===== config.mk =====
export PLATFORM = asap7
export DESIGN_NAME = controller_sequencer
export DESIGN_NICKNAME = d
export VERILOG_FILES = /design/src/rtl/controller_sequencer.sv
export SDC_FILE = /design/constraint.sdc
export NUM_CORES = 1
export LEC_CHECK = 0
export BUFFER_PORTS_ARGS = -buffer_cell BUFx4_ASAP7_75t_R
export CORE_MARGIN = 1
export CORE_UTILIZATION = 51
export CORNER = TC
export CTS_CLUSTER_SIZE = 16
export DETAILED_ROUTE_END_ITERATION = 16
export GPL_ROUTABILITY_DRIVEN = 1
export GPL_TIMING_DRIVEN = 1
export PLACE_DENSITY = 0.8
export RECOVER_POWER = 50
export SLEW_MARGIN = 0
export SYNTH_ARGS = -nofsm -noshare
export SYNTH_HDL_FRONTEND = slang
export SYNTH_SLANG_ARGS = --single-unit
export TNS_END_PERCENT = 10

===== constraint.sdc =====
# times in ps, capacitances in fF
create_clock -name CLK -period 255 [get_ports CLK]
set_input_delay 25.5 -clock CLK [delete_from_list [all_inputs] [get_ports CLK]]
set_output_delay 25.5 -clock CLK [all_outputs]
set_load 1 [all_outputs]

===== src/rtl/controller_sequencer.sv =====
// SAP-1 controller-sequencer: falling-edge T1..T6 ring counter, opcode decoder and sticky halt.
// Optional CTRL_SKIP_NOP_EN: return to T1 right after the last active micro-step.
module controller_sequencer (
   input  logic        CLK,
   input  logic        CLR,
   input  logic [3:0]  opcode,
   output logic [5:0]  T,
   output logic [11:0] CON,
   output logic        HLT
);

   typedef enum logic [5:0] {
      S_T1 = 6'b000001,
      S_T2 = 6'b000010,
      S_T3 = 6'b000100,
      S_T4 = 6'b001000,
      S_T5 = 6'b010000,
      S_T6 = 6'b100000
   } state_e;

`ifdef CTRL_SKIP_NOP_EN
   localparam bit SKIP_NOP = 1'b1;
`else
   localparam bit SKIP_NOP = 1'b0;
`endif

   // Control word bit order: Cp Ep nLm nCE nLi nEi nLa Ea Su Eu nLb nLo
   localparam logic [11:0] CON_IDLE    = 12'h3E3;
   localparam logic [11:0] CON_FETCH1  = 12'h5E3;
   localparam logic [11:0] CON_FETCH2  = 12'hBE3;
   localparam logic [11:0] CON_FETCH3  = 12'h263;
   localparam logic [11:0] CON_ADDR    = 12'h1A3;
   localparam logic [11:0] CON_LDA5    = 12'h2C3;
   localparam logic [11:0] CON_LDB5    = 12'h2E1;
   localparam logic [11:0] CON_ADD6    = 12'h3C7;
   localparam logic [11:0] CON_SUB6    = 12'h3CF;
   localparam logic [11:0] CON_OUT4    = 12'h3F2;

   state_e state_q;
   logic   halt_q;

   logic op_lda, op_add, op_sub, op_out, op_hlt, op_undef;

   always_comb begin
      op_lda   = (opcode == 4'h0);
      op_add   = (opcode == 4'h1);
      op_sub   = (opcode == 4'h2);
      op_out   = (opcode == 4'hE);
      op_hlt   = (opcode == 4'hF);
      op_undef = !(op_lda || op_add || op_sub || op_out || op_hlt);
   end

   // Opcode only steers transitions out of T4/T5, where the IR is already loaded.
   always_ff @(negedge CLK or posedge CLR) begin
      if (CLR) begin
         state_q <= S_T1;
         halt_q  <= 1'b0;
      end else if (!halt_q) begin
         unique case (state_q)
            S_T1: state_q <= S_T2;
            S_T2: state_q <= S_T3;
            S_T3: state_q <= S_T4;
            S_T4: begin
               if (op_hlt)
                  halt_q <= 1'b1;
               else if (SKIP_NOP && (op_out || op_undef))
                  state_q <= S_T1;
               else
                  state_q <= S_T5;
            end
            S_T5: begin
               if (SKIP_NOP && op_lda)
                  state_q <= S_T1;
               else
                  state_q <= S_T6;
            end
            default: state_q <= S_T1;
         endcase
      end
   end

   always_comb begin
      CON = CON_IDLE;
      if (!CLR && !halt_q) begin
         unique case (state_q)
            S_T1: CON = CON_FETCH1;
            S_T2: CON = CON_FETCH2;
            S_T3: CON = CON_FETCH3;
            S_T4: begin
               if (op_lda || op_add || op_sub) CON = CON_ADDR;
               else if (op_out)                CON = CON_OUT4;
            end
            S_T5: begin
               if (op_lda)                 CON = CON_LDA5;
               else if (op_add || op_sub)  CON = CON_LDB5;
            end
            S_T6: begin
               if (op_add)      CON = CON_ADD6;
               else if (op_sub) CON = CON_SUB6;
            end
            default: CON = CON_IDLE;
         endcase
      end
   end

   assign T   = state_q;
   assign HLT = !CLR && (halt_q || (state_q == S_T4 && op_hlt));

endmodule

# [After elaboration in Yosys (flattened, before gate mapping)]
# Index checks and enable logic that the tools add are counted.
# Widths: inputs -> output; s select.
[classes] add_sub_neg=0 n_mul=0 div_mod_pow=0 order_cmp=0 eq_ne=11 n_shift=0 n_mux=13 bitwise=1 reduce_logical=11
[op_table] operator="$pmux 12 s6" count=1
[op_table] operator="$pmux 6 s5" count=1
[op_table] operator="$mux 6" count=3
[op_table] operator="$mux 9" count=2
[op_table] operator="$mux 12" count=1
[op_table] operator="$mux 10" count=1
[op_table] operator="$eq 4x4->1 const B" count=2
[op_table] operator="$eq 6x1->1 const B" count=1
[op_table] operator="$eq 6x2->1 const B" count=1
[op_table] operator="$eq 6x3->1 const B" count=1
[op_table] operator="$eq 6x4->1 const B" count=1
[op_table] operator="$eq 6x5->1 const B" count=1
[op_table] operator="$eq 6x6->1 const B" count=1
[op_table] operator="$mux 5" count=1
[op_table] operator="$eq 4x1->1 const B" count=1
[op_table] operator="$eq 4x2->1 const B" count=1
[op_table] operator="$logic_not 4->1" count=1
[op_table] operator="$logic_or 1x1->1" count=4
[op_table] operator="$logic_and 1x1->1" count=3
[op_table] operator="$mux 1" count=3
[op_table] operator="$logic_not 1->1" count=2
[op_table] operator="$ne 2x2->1 const B" count=1
[op_table] operator="$reduce_and 2->1" count=1
[op_table] operator="$not 1->1" count=1
[totals] regBits=7 latch_bits=0 ramBits=0 rom_bits=0 output_inout_bits=19 mem_count=0

# [Depth between registers and ports, before layout]
# Gate-level depths: netlist (run 1).
[logic_depth] word_depth=6 mapped_depth=5

==> flow_summary_export.csv, run 1 <==
group,metric,value,unit
floorplan,dieArea,41.73,um^2
clock_tree,cts_buffer_depth,2,
yosys,syn_inst,85,
final_layout,area_delta_synth_final,79.02,%
final_layout,final_cells,185,
grt,overflow,0,
critical_path,endpoint_kind,"primary output",
final_layout,antenna_cells,0,
placed_design,place_area,16.04,um^2
outcome,violations,"negative setup slack",
pwr,comb_power_share,0.183,
placed_design,dp.cells,173,
placed_design,io_buffers,24,
timing,worst_slack,-185.4,ps
clock_tree,path_clk_slew,16,ps
critical_path,cp_top_family,"simple AND/OR/NAND/NOR gates",
yosys,synth.yosys.seq_area_share,0.2615,
worst_hold_path,min_delay_path_depth,3,
pwr,ir_drop,1579,uV
yosys,yosysUniqueCellTypes,28,
outcome,status,"finished, violations left",
grt,grt_max_degree,8,
timing,fin_skew,5.623,ps
floorplan,io_pins,25,
critical_path,rr_worst_depth,6,
drt,routed_wl,426,um
final_layout,multi_input_area,6.911,um^2
pwr,clkPwrFrac,0.560,
timing,setup_viol,25,
critical_path,r2r-start,"T[4]",
critical_path,slowest_delay,79,ps
final_layout,fin_area,18.17,um^2
drt,routed_via_density,6.973,
final_layout,register_area,2.654,um^2
pwr,p_sw,34.04,uW
yosys,ys_top_cells_by_area,"DFFASRHQNx1 26%, AND3x1 9.5%, NAND2x1 6.9%, AO21x1 5.2%, AND4x1 5.0%",
yosys,netlist_area,10.15,um^2
critical_path,cp.arrival,415,ps
timing,hold_slack,107.0,ps
drt,drt-pass1-iter-count,4,
grt,grt_pass1_wl,574,um
critical_path,cp-startpoint,"T[4]",
drt,wire_per_inst,2.303,um
pwr,pwr-share-seq,0.256,
timing,drv_slew,0,
final_layout,n_fill_cell,38,
floorplan,core.rowCount,16,
critical_path,crit_slowest_cell,"DFFASRHQNx1",
critical_path,r2r_end,"T[0]",
drt,drc_errors,0,
timing,hold_viol,0,
worst_hold_path,min_to,"T[0]",
final_layout,mostFrequentLayoutCells,"28 x BUFx3, 14 x INVx1, 14 x BUFx6f",
floorplan,die_w,6.460,um
yosys,synth_top_area_share,0.2615,
final_layout,drive_above_1_share,0.6078,
placed_design,dpl.hpwl,225.1,um
worst_hold_path,hp-class,"flop to flop",
clock_tree,cts_sinks,7,
clock_tree,cts_hold_buf,0,
drt,drt_iter0_drc,22,
pwr,powerDensity,4399,mW/mm^2
run,drv_cap,0,
yosys,synth_warnings,1,
critical_path,worstPathMaxFanout,6,
final_layout,layout_commonest_cell,"BUFx3",
clock_tree,htree_levels,1,
timing,slew_headroom,0.8120,
drt,vias,1290,
pwr,p_sw_frac,0.4259,
timing,rsz0062_at_grt,"yes",
critical_path,cp_num_buf_inv,1,
pwr,internal-power,45.85,uW
clock_tree,cts_made_buffers,3,
drt,drtAntennaViolNets,0,
floorplan,core_area,19.13,um^2
yosys,synth_seq_cells,7,
critical_path,reg2reg_slack,-5,ps
final_layout,nets,160,
placed_design,gp_congestion,0.5121,
pwr,power.leakage,24.22,nW
yosys,yosysTopAreaCell,"DFFASRHQNx1",
critical_path,critPathKind,"flop to primary output",
final_layout,final_util,0.9497,
grt,grt_pass1_vias,1193,
grt,grt_usage,0.1130,
clock_tree,cts_root_buf,"BUFx2",
worst_hold_path,min_from,"halt_q",
clock_tree,tritoncts,"built",
yosys,syn_avg_cell_area,0.1194,um^2
floorplan,die_h,6.460,um
timing,tightest_slew,60.17,ps
floorplan,initial_core_util,0.5305,
critical_path,start_kind,"flop",
critical_path,path_cells,"AND4x2 > AND3x4 > AOI21x1 > OR4x1 > BUFx4f",
clock_tree,clk_latency,54,ps
critical_path,cp.required,230,ps
synthesized netlist by cell type, drive strengths merged:
cell type / n
AND3: 12
INV: 12
AO21: 11
NAND2: 9
AND4: 7
DFFASRHQN: 7
AND2: 6
BUF: 4
OR5: 3
OR2: 2
OR4: 2
XOR2: 2
AND5: 1
AOI21: 1
NAND3: 1
NOR2: 1
OAI21: 1
OR3: 1
TIEHI: 1
XNOR2: 1
routing by layer:
layer | routed length (um) | global-route usage
M2 | 112 | 0.2051
M3 | 220 | 0.2534
M4 | 58 | 0.04700
M5 | 34 | 0.04303
M6 | 0 | 0
M7 | 0 | 0
state kept, by name, summed over array words and instances, names as in the netlist:
signal  cells
halt_q      1
T           6
worst reg2reg max path: stages, from the launching register on:
cell and delay (ps):
DFFASRHQNx1 79, BUFx3 30, NAND3x1 9, OR5x2 55
BUFx3 29, AO21x1 26, OAI21x1 10
power by group through the flow:
stage,Combinational (mW),Clock [mW],Sequential (mW)
floorplan,0.00533,0.00713,0.0209
global placement,0.0114,0.00713,0.0209
detailed placement,0.0116,0.00713,0.0209
CTS,0.0119,0.0408,0.0205
global route,0.0150,0.0469,0.0205
finish,0.0146,0.0448,0.0205
metrics by stage:
step	setup WS, ps	TNS, ps	power, mW
2_1_floorplan	-101.3	-1375	0.03336
4_1_cts	-172.0	-2838	0.07324
6_report	-185.4	-2895	0.07991
3_3_place_gp	-120.4	-2214	0.03946
3_5_place_dp	-122.9	-2262	0.03958
5_1_grt	-191.3	-2991	0.08239
kinds of logic (layout without fill, tap and decap cells):
group / after synthesis / in the layout / synth area share
compound gates: 13 / 13 / 0.1250
xor+xnor: 3 / 3 / 0.04741
buf+inv: 16 / 78 / 0.1078
flops: 7 / 7 / 0.2615
other cells: 1 / 7 / 0.004310
simple gates: 45 / 45 / 0.4540
worst max path at each step:
| stage | cells after the start | endpoint |
|---|---|---|
| 6_report | 5 | CON[9] |
| 3_3_place_gp | 5 | CON[9] |
| 3_5_place_dp | 5 | CON[9] |
| 2_1_floorplan | 4 | HLT |
| 4_1_cts | 6 | HLT |
| 5_1_grt | 6 | HLT |
final cells by class:
cell class,instances,area share
tie cells,7,0.01685
clock inverters,8,0.01926
flip-flops and latches,7,0.1461
multi-input cells,61,0.3804
inverters,11,0.03050
repair buffers,56,0.3435
well taps,32,0.05136
clock buffers,3,0.01204
repair_timing:
| action | in CTS | in global routing |
|---|---|---|
| endpoints found under the hold margin | 0 | 0 |
| cloned | 0 | 0 |
| setup endpoints to repair | 26 | 26 |
| gates resized for setup | 29 | 19 |
| pin swaps | 10 | 7 |
| setup buffers | 2 | 0 |
(Power assumes the default switching activity.)
==> inputs of run 2 (changes only) <==
--- a/config.mk
+++ b/config.mk
@@ -7,13 +7,13 @@
 export LEC_CHECK = 0
 export BUFFER_PORTS_ARGS = -buffer_cell BUFx4_ASAP7_75t_R
 export CORE_MARGIN = 1
-export CORE_UTILIZATION = 51
+export CORE_UTILIZATION = 46
 export CORNER = TC
 export CTS_CLUSTER_SIZE = 16
 export DETAILED_ROUTE_END_ITERATION = 16
 export GPL_ROUTABILITY_DRIVEN = 1
 export GPL_TIMING_DRIVEN = 1
-export PLACE_DENSITY = 0.8
+export PLACE_DENSITY = 0.76
 export RECOVER_POWER = 50
 export SLEW_MARGIN = 0
 export SYNTH_ARGS = -nofsm -noshare
==> constraint.sdc (replaced) <==
# times in ps, capacitances in fF
create_clock -name CLK -period 390 [get_ports CLK]
set_input_delay 39 -clock CLK [delete_from_list [all_inputs] [get_ports CLK]]
set_output_delay 39 -clock CLK [all_outputs]
set_load 1 [all_outputs]
==> run 2 against run 1 <==
The flow still finishes with violations (negative setup slack). Power shrank 41%. Non-clock buffer count shrank 1. Final cell count grew 0.54%. Critical path type unchanged. Largest cell class unchanged. Largest power group unchanged. Highest routed layer unchanged.
==> flow_summary_export.csv, run 2 (synthesized netlist as in run 1, its figures left out) <==
group,metric,value,unit
outcome,status,"finished, violations left",
outcome,violations,"negative setup slack",
critical_path,crit_slowest_cell,"DFFASRHQNx1",
final_layout,largest_reg_flops,6,
pwr,powerDensity,2689,mW/mm^2
timing,hold_viol,0,
placed_design,dpl.hpwl,220.4,um
drt,routed_wl,294,um
grt,grt_pass1_wl,452,um
final_layout,drive_above_1_share,0.6053,
grt,overflow,0,
drt,drt-pass1-iter-count,2,
floorplan,die_h,6.696,um
grt,grt_usage,0.08141,
timing,slew_headroom,0.8463,
clock_tree,cts_sinks,7,
grt,grt_pass1_vias,1079,
floorplan,die_w,6.696,um
floorplan,core.rowCount,17,
final_layout,layout_commonest_cell,"BUFx3",
worst_hold_path,hp-class,"flop to flop",
critical_path,worstPathMaxFanout,3,
critical_path,cp.required,351,ps
floorplan,initial_core_util,0.4761,
final_layout,area_delta_synth_final,72.12,%
drt,vias,1107,
pwr,power.leakage,22.57,nW
floorplan,dieArea,44.84,um^2
final_layout,mostFrequentLayoutCells,"26 x BUFx3, 16 x BUFx4, 12 x INVx1",
clock_tree,tritoncts,"built",
clock_tree,cts_buffer_depth,2,
drt,wire_per_inst,1.581,um
placed_design,gp_congestion,0.5069,
critical_path,critPathKind,"flop to primary output",
clock_tree,cts_root_buf,"BUFx2",
critical_path,cp.arrival,467,ps
timing,worst_slack,-115.5,ps
placed_design,io_buffers,24,
placed_design,preCtsSetupSlack,-70.04,ps
pwr,ir_drop,1411,uV
clock_tree,htree_levels,1,
grt,grt_max_degree,10,
drt,drtAntennaViolNets,0,
clock_tree,cts_made_buffers,3,
critical_path,endpoint_kind,"primary output",
clock_tree,path_clk_slew,10,ps
critical_path,path_cells,"BUFx3 > BUFx4f > AND4x1 > OR4x1 > AO21x1 > BUFx4",
run,drv_cap,0,
final_layout,final_cells,186,
final_layout,nets,159,
drt,drt_iter0_drc,18,
critical_path,start_kind,"flop",
critical_path,slowest_delay,67,ps
floorplan,io_pins,25,
timing,drv_slew,0,
drt,drc_errors,0,
timing,fin_skew,4.299,ps
clock_tree,clk_latency,51,ps
timing,setup_viol,19,
clock_tree,cts_hold_buf,0,
timing,tightest_slew,49.19,ps
final_layout,antenna_cells,0,
floorplan,core_area,21.32,um^2
final_layout,n_fill_cell,96,
placed_design,dp.cells,171,
timing,rsz0062_at_grt,"yes",
drt,routed_via_density,5.952,
[run 2: cell type report]
class / instances / area [um^2] / area share
Timing Repair Buffer: 55 / 5.613 / 0.3214
Tap cell: 34 / 0.9914 / 0.05676
Multi-Input combinational cell: 61 / 6.736 / 0.3856
Clock inverter: 8 / 0.3499 / 0.02003
Tie cell: 7 / 0.3062 / 0.01753
Clock buffer: 3 / 0.2187 / 0.01252
Inverter: 11 / 0.5978 / 0.03422
Sequential cell: 7 / 2.654 / 0.1519
[run 2: critical path, delay by kind of cell, from the launching register on]
kind,cells,cell delay (ps)
buf+inv,3,77
flops,1,67
simple gates,2,56
compound gates,1,21
[run 2: report_power, final]
part | leakage (nW) | internal [mW] | switching [mW] | total, mW
clock | 0.409 | 0.0114 | 0.0146 | 0.0260
sequential | 1.11 | 0.0134 | 0 | 0.0134
combinational | 21.0 | 0.00386 | 0.00366 | 0.00754
total | 22.6 | 0.0287 | 0.0183 | 0.0470
[run 2: per-stage QoR]
| step | cell area, um^2 | util | setup TNS, ps | hold slack, ps | power (mW) |
|---|---|---|---|---|---|
| 2_1_floorplan | 10.51 | - | -398.0 | 78.51 | 0.02181 |
| 3_3_place_gp | 15.73 | 0.7380 | -858.2 | 104.3 | 0.02560 |
| 3_5_place_dp | 15.73 | 0.7380 | -897.0 | 108.4 | 0.02569 |
| 4_1_cts | 17.04 | 0.7996 | -1631 | 104.5 | 0.04663 |
| 5_1_grt | 17.47 | 0.8194 | -1788 | 107.5 | 0.04865 |
| 6_report | 17.47 | 0.8194 | -1670 | 106.8 | 0.04697 |
[run 2: final timing paths]
check	end	slack [ps]	from	cells after the start
worst max-delay path	CON[5]	-116	T[0]	6
worst min-delay path	T[0]	107	halt_q	3
worst max register to register	T[2]	135	T[5]	6
worst min register to register	T[0]	107	halt_q	3
max in group asynchronous	T[2]	150	CLR	3
min in group asynchronous	T[0]	191	CLR	2
[run 2: layer usage]
metal / vias up / routed length (um) / GRT usage
M6: 0 / 0 / 0
M7: - / 0 / 0
M3: 88 / 159 / 0.1764
M4: 22 / 28 / 0.03207
M2: 576 / 94 / 0.1579
M5: 0 / 11 / 0.02985
M1: 421 / - / -
[run 2: timing repair]
item | in CTS | in global routing
setup buffers | 3 | 2
setup endpoints to repair | 19 | 19
pin swaps | 11 | 7
resized for setup | 24 | 7
==> inputs of run 3 (changes only) <==
==> constraint.sdc (replaced) <==
# times in ps, capacitances in fF
create_clock -name CLK -period 455 [get_ports CLK]
set_input_delay 45.5 -clock CLK [delete_from_list [all_inputs] [get_ports CLK]]
set_output_delay 45.5 -clock CLK [all_outputs]
set_load 1 [all_outputs]
==> run 3 against run 2 <==
The flow still finishes with violations (negative setup slack). Highest routed layer unchanged. Hold slack worse by 6.4 ps. Power is 12% lower. Utilization is 1.3 points higher. Via count is 0.36% lower. Clock skew is 0.91 ps higher. Clock power is 8.8% lower. Sequential share of layout area is 0.24 points lower. Register-to-register slack better by 65 ps. Setup slack better by 24 ps. First-iteration DRC count is 22% lower. Critical path depth is 1 lower.
==> flow_summary_export.csv, run 3 (synthesized netlist as in run 1, its figures left out) <==
group,metric,value,unit
outcome,status,"finished, violations left",
outcome,violations,"negative setup slack",
clock_tree,clk_latency,53,ps
clock_tree,cts_sinks,7,
critical_path,rr_worst_depth,5,
pwr,ir_drop,990.4,uV
grt,overflow,0,
floorplan,initial_core_util,0.4761,
critical_path,cp_top_family,"simple AND/OR/NAND/NOR gates",
final_layout,fin_area,17.74,um^2
placed_design,preCtsSetupSlack,-44.20,ps
clock_tree,tritoncts,"built",
floorplan,core_area,21.32,um^2
critical_path,cp-endpoint,"CON[9]",
drt,drtAntennaViolNets,0,
timing,drv_slew,0,
drt,m3_length,156,um
critical_path,r2r-start,"T[3]",
critical_path,r2r_end,"T[5]",
final_layout,largest_reg_flops,6,
grt,grt_usage,0.08073,
floorplan,dieArea,44.84,um^2
floorplan,die_w,6.696,um
critical_path,endpoint_kind,"primary output",
critical_path,critPathKind,"flop to primary output",
clock_tree,cts_made_buffers,3,
critical_path,cp-startpoint,"T[4]",
run,drv_cap,0,
drt,wire_per_inst,1.634,um
worst_hold_path,min_from,"halt_q",
critical_path,path_depth,5,
floorplan,core.rowCount,17,
placed_design,io_buffers,24,
timing,setup_tns,-1130,ps
drt,routed_wl,299,um
final_layout,drive_above_1_share,0.5906,
critical_path,path_cells,"AND4x2 > AND3x4 > AOI21x1 > OR4x1 > BUFx4f",
drt,vias,1103,
drt,m2_length,96,um
placed_design,gp_congestion,0.4929,
timing,worst_slack,-91.94,ps
timing,rsz0062_at_grt,"yes",
clock_tree,path_clk_slew,12,ps
final_layout,area_delta_synth_final,74.85,%
drt,m4WireLength,30,um
final_layout,nets,156,
timing,hold_viol,0,
clock_tree,cts_hold_buf,0,
timing,fin_skew,5.211,ps
placed_design,dpl.hpwl,205,um
timing,setup_viol,19,
drt,routed_via_density,6.027,
grt,grt_pass1_vias,1061,
drt,drt_iter0_drc,14,
placed_design,place_area,15.73,um^2
floorplan,io_pins,25,
pwr,power.leakage,23.54,nW
critical_path,cp.arrival,501,ps
grt,grt_max_degree,11,
critical_path,cp.required,410,ps
critical_path,worstPathMaxFanout,5,
drt,drc_errors,0,
clock_tree,cts_root_buf,"BUFx2",
drt,drt-pass1-iter-count,2,
pwr,totalPowerFinal,41.54,uW
final_layout,final_util,0.8324,
grt,grt_pass1_wl,450,um
floorplan,die_h,6.696,um
pwr,powerDensity,2341,mW/mm^2
final_layout,mostFrequentLayoutCells,"22 x BUFx3, 14 x BUFx6f, 13 x BUFx4",
clock_tree,htree_levels,1,
clock_tree,cts_buffer_depth,2,
critical_path,start_kind,"flop",
critical_path,reg2reg_slack,201,ps
critical_path,crit_slowest_cell,"DFFASRHQNx1",
worst_hold_path,hp-class,"flop to flop",
critical_path,cp_num_buf_inv,1,
critical_path,slowest_delay,72,ps
final_layout,layout_commonest_cell,"BUFx3",
final_layout,antenna_cells,0,
timing,tightest_slew,90.43,ps
timing,slew_headroom,0.7174,
run 3: changes by cell type in the layout (fill, tap and decap cells not counted), sizes merged:
| cell | before | now |
|---|---|---|
| BUF | 58 | 55 |
run 3: worst min path at each step:
stage	cells after the start	slack, ps	to
5_1_grt	3	104	T[0]
4_1_cts	3	100	T[0]
3_3_place_gp	3	103	T[0]
6_report	3	100	T[0]
2_1_floorplan	2	79	halt_q
3_5_place_dp	3	105	T[0]
run 3: power by group:
| part | switching, mW | leakage [nW] | total [mW] | internal [mW] |
|---|---|---|---|---|
| Combinational | 0.00315 | 22.0 | 0.00637 | 0.00320 |
| Sequential | 0 | 1.11 | 0.0115 | 0.0115 |
| Clock | 0.0139 | 0.409 | 0.0237 | 0.00977 |
| Total | 0.0170 | 23.5 | 0.0415 | 0.0245 |
run 3: metrics by stage:
step           std cells  hold WS (ps)
4_1_cts              182         100.5
2_1_floorplan         91         78.51
5_1_grt              183         104.1
3_5_place_dp         171         105.3
3_3_place_gp         171         103.4
6_report             183         100.4
run 3: final cells by class:
class	count	area [um^2]
Multi-Input combinational cell	61	6.926
Timing Repair Buffer	52	5.642
Fill cell	88	3.572
Sequential cell	7	2.654
Tap cell	34	0.9914
Inverter	11	0.6561
Clock inverter	8	0.3499
Tie cell	7	0.3062
Clock buffer	3	0.2187
run 3: worst reg2reg max path, stage delays in order (launching register included):
cell and delay [ps]:
DFFASRHQNx1 74, BUFx3 31, OR5x2 61, NAND2x2 17, BUFx3 26, AO21x2 25
run 3: timing repair:
action	4_1_cts	5_1_grt
resized for setup	34	10
gates cloned	0	0
setup endpoints to repair	19	19
pin swaps	9	4
setup buffers	1	1
run 3: per-layer routing:
metal  track usage  vias to the layer above  part of all wire
M7               0                        -                 0
M6               0                        0                 0
M5         0.03582                        0             0.050
M4         0.03207                       27              0.10
M3          0.1624                       89              0.52
M2          0.1658                      572              0.32
M1               -                      415                 -
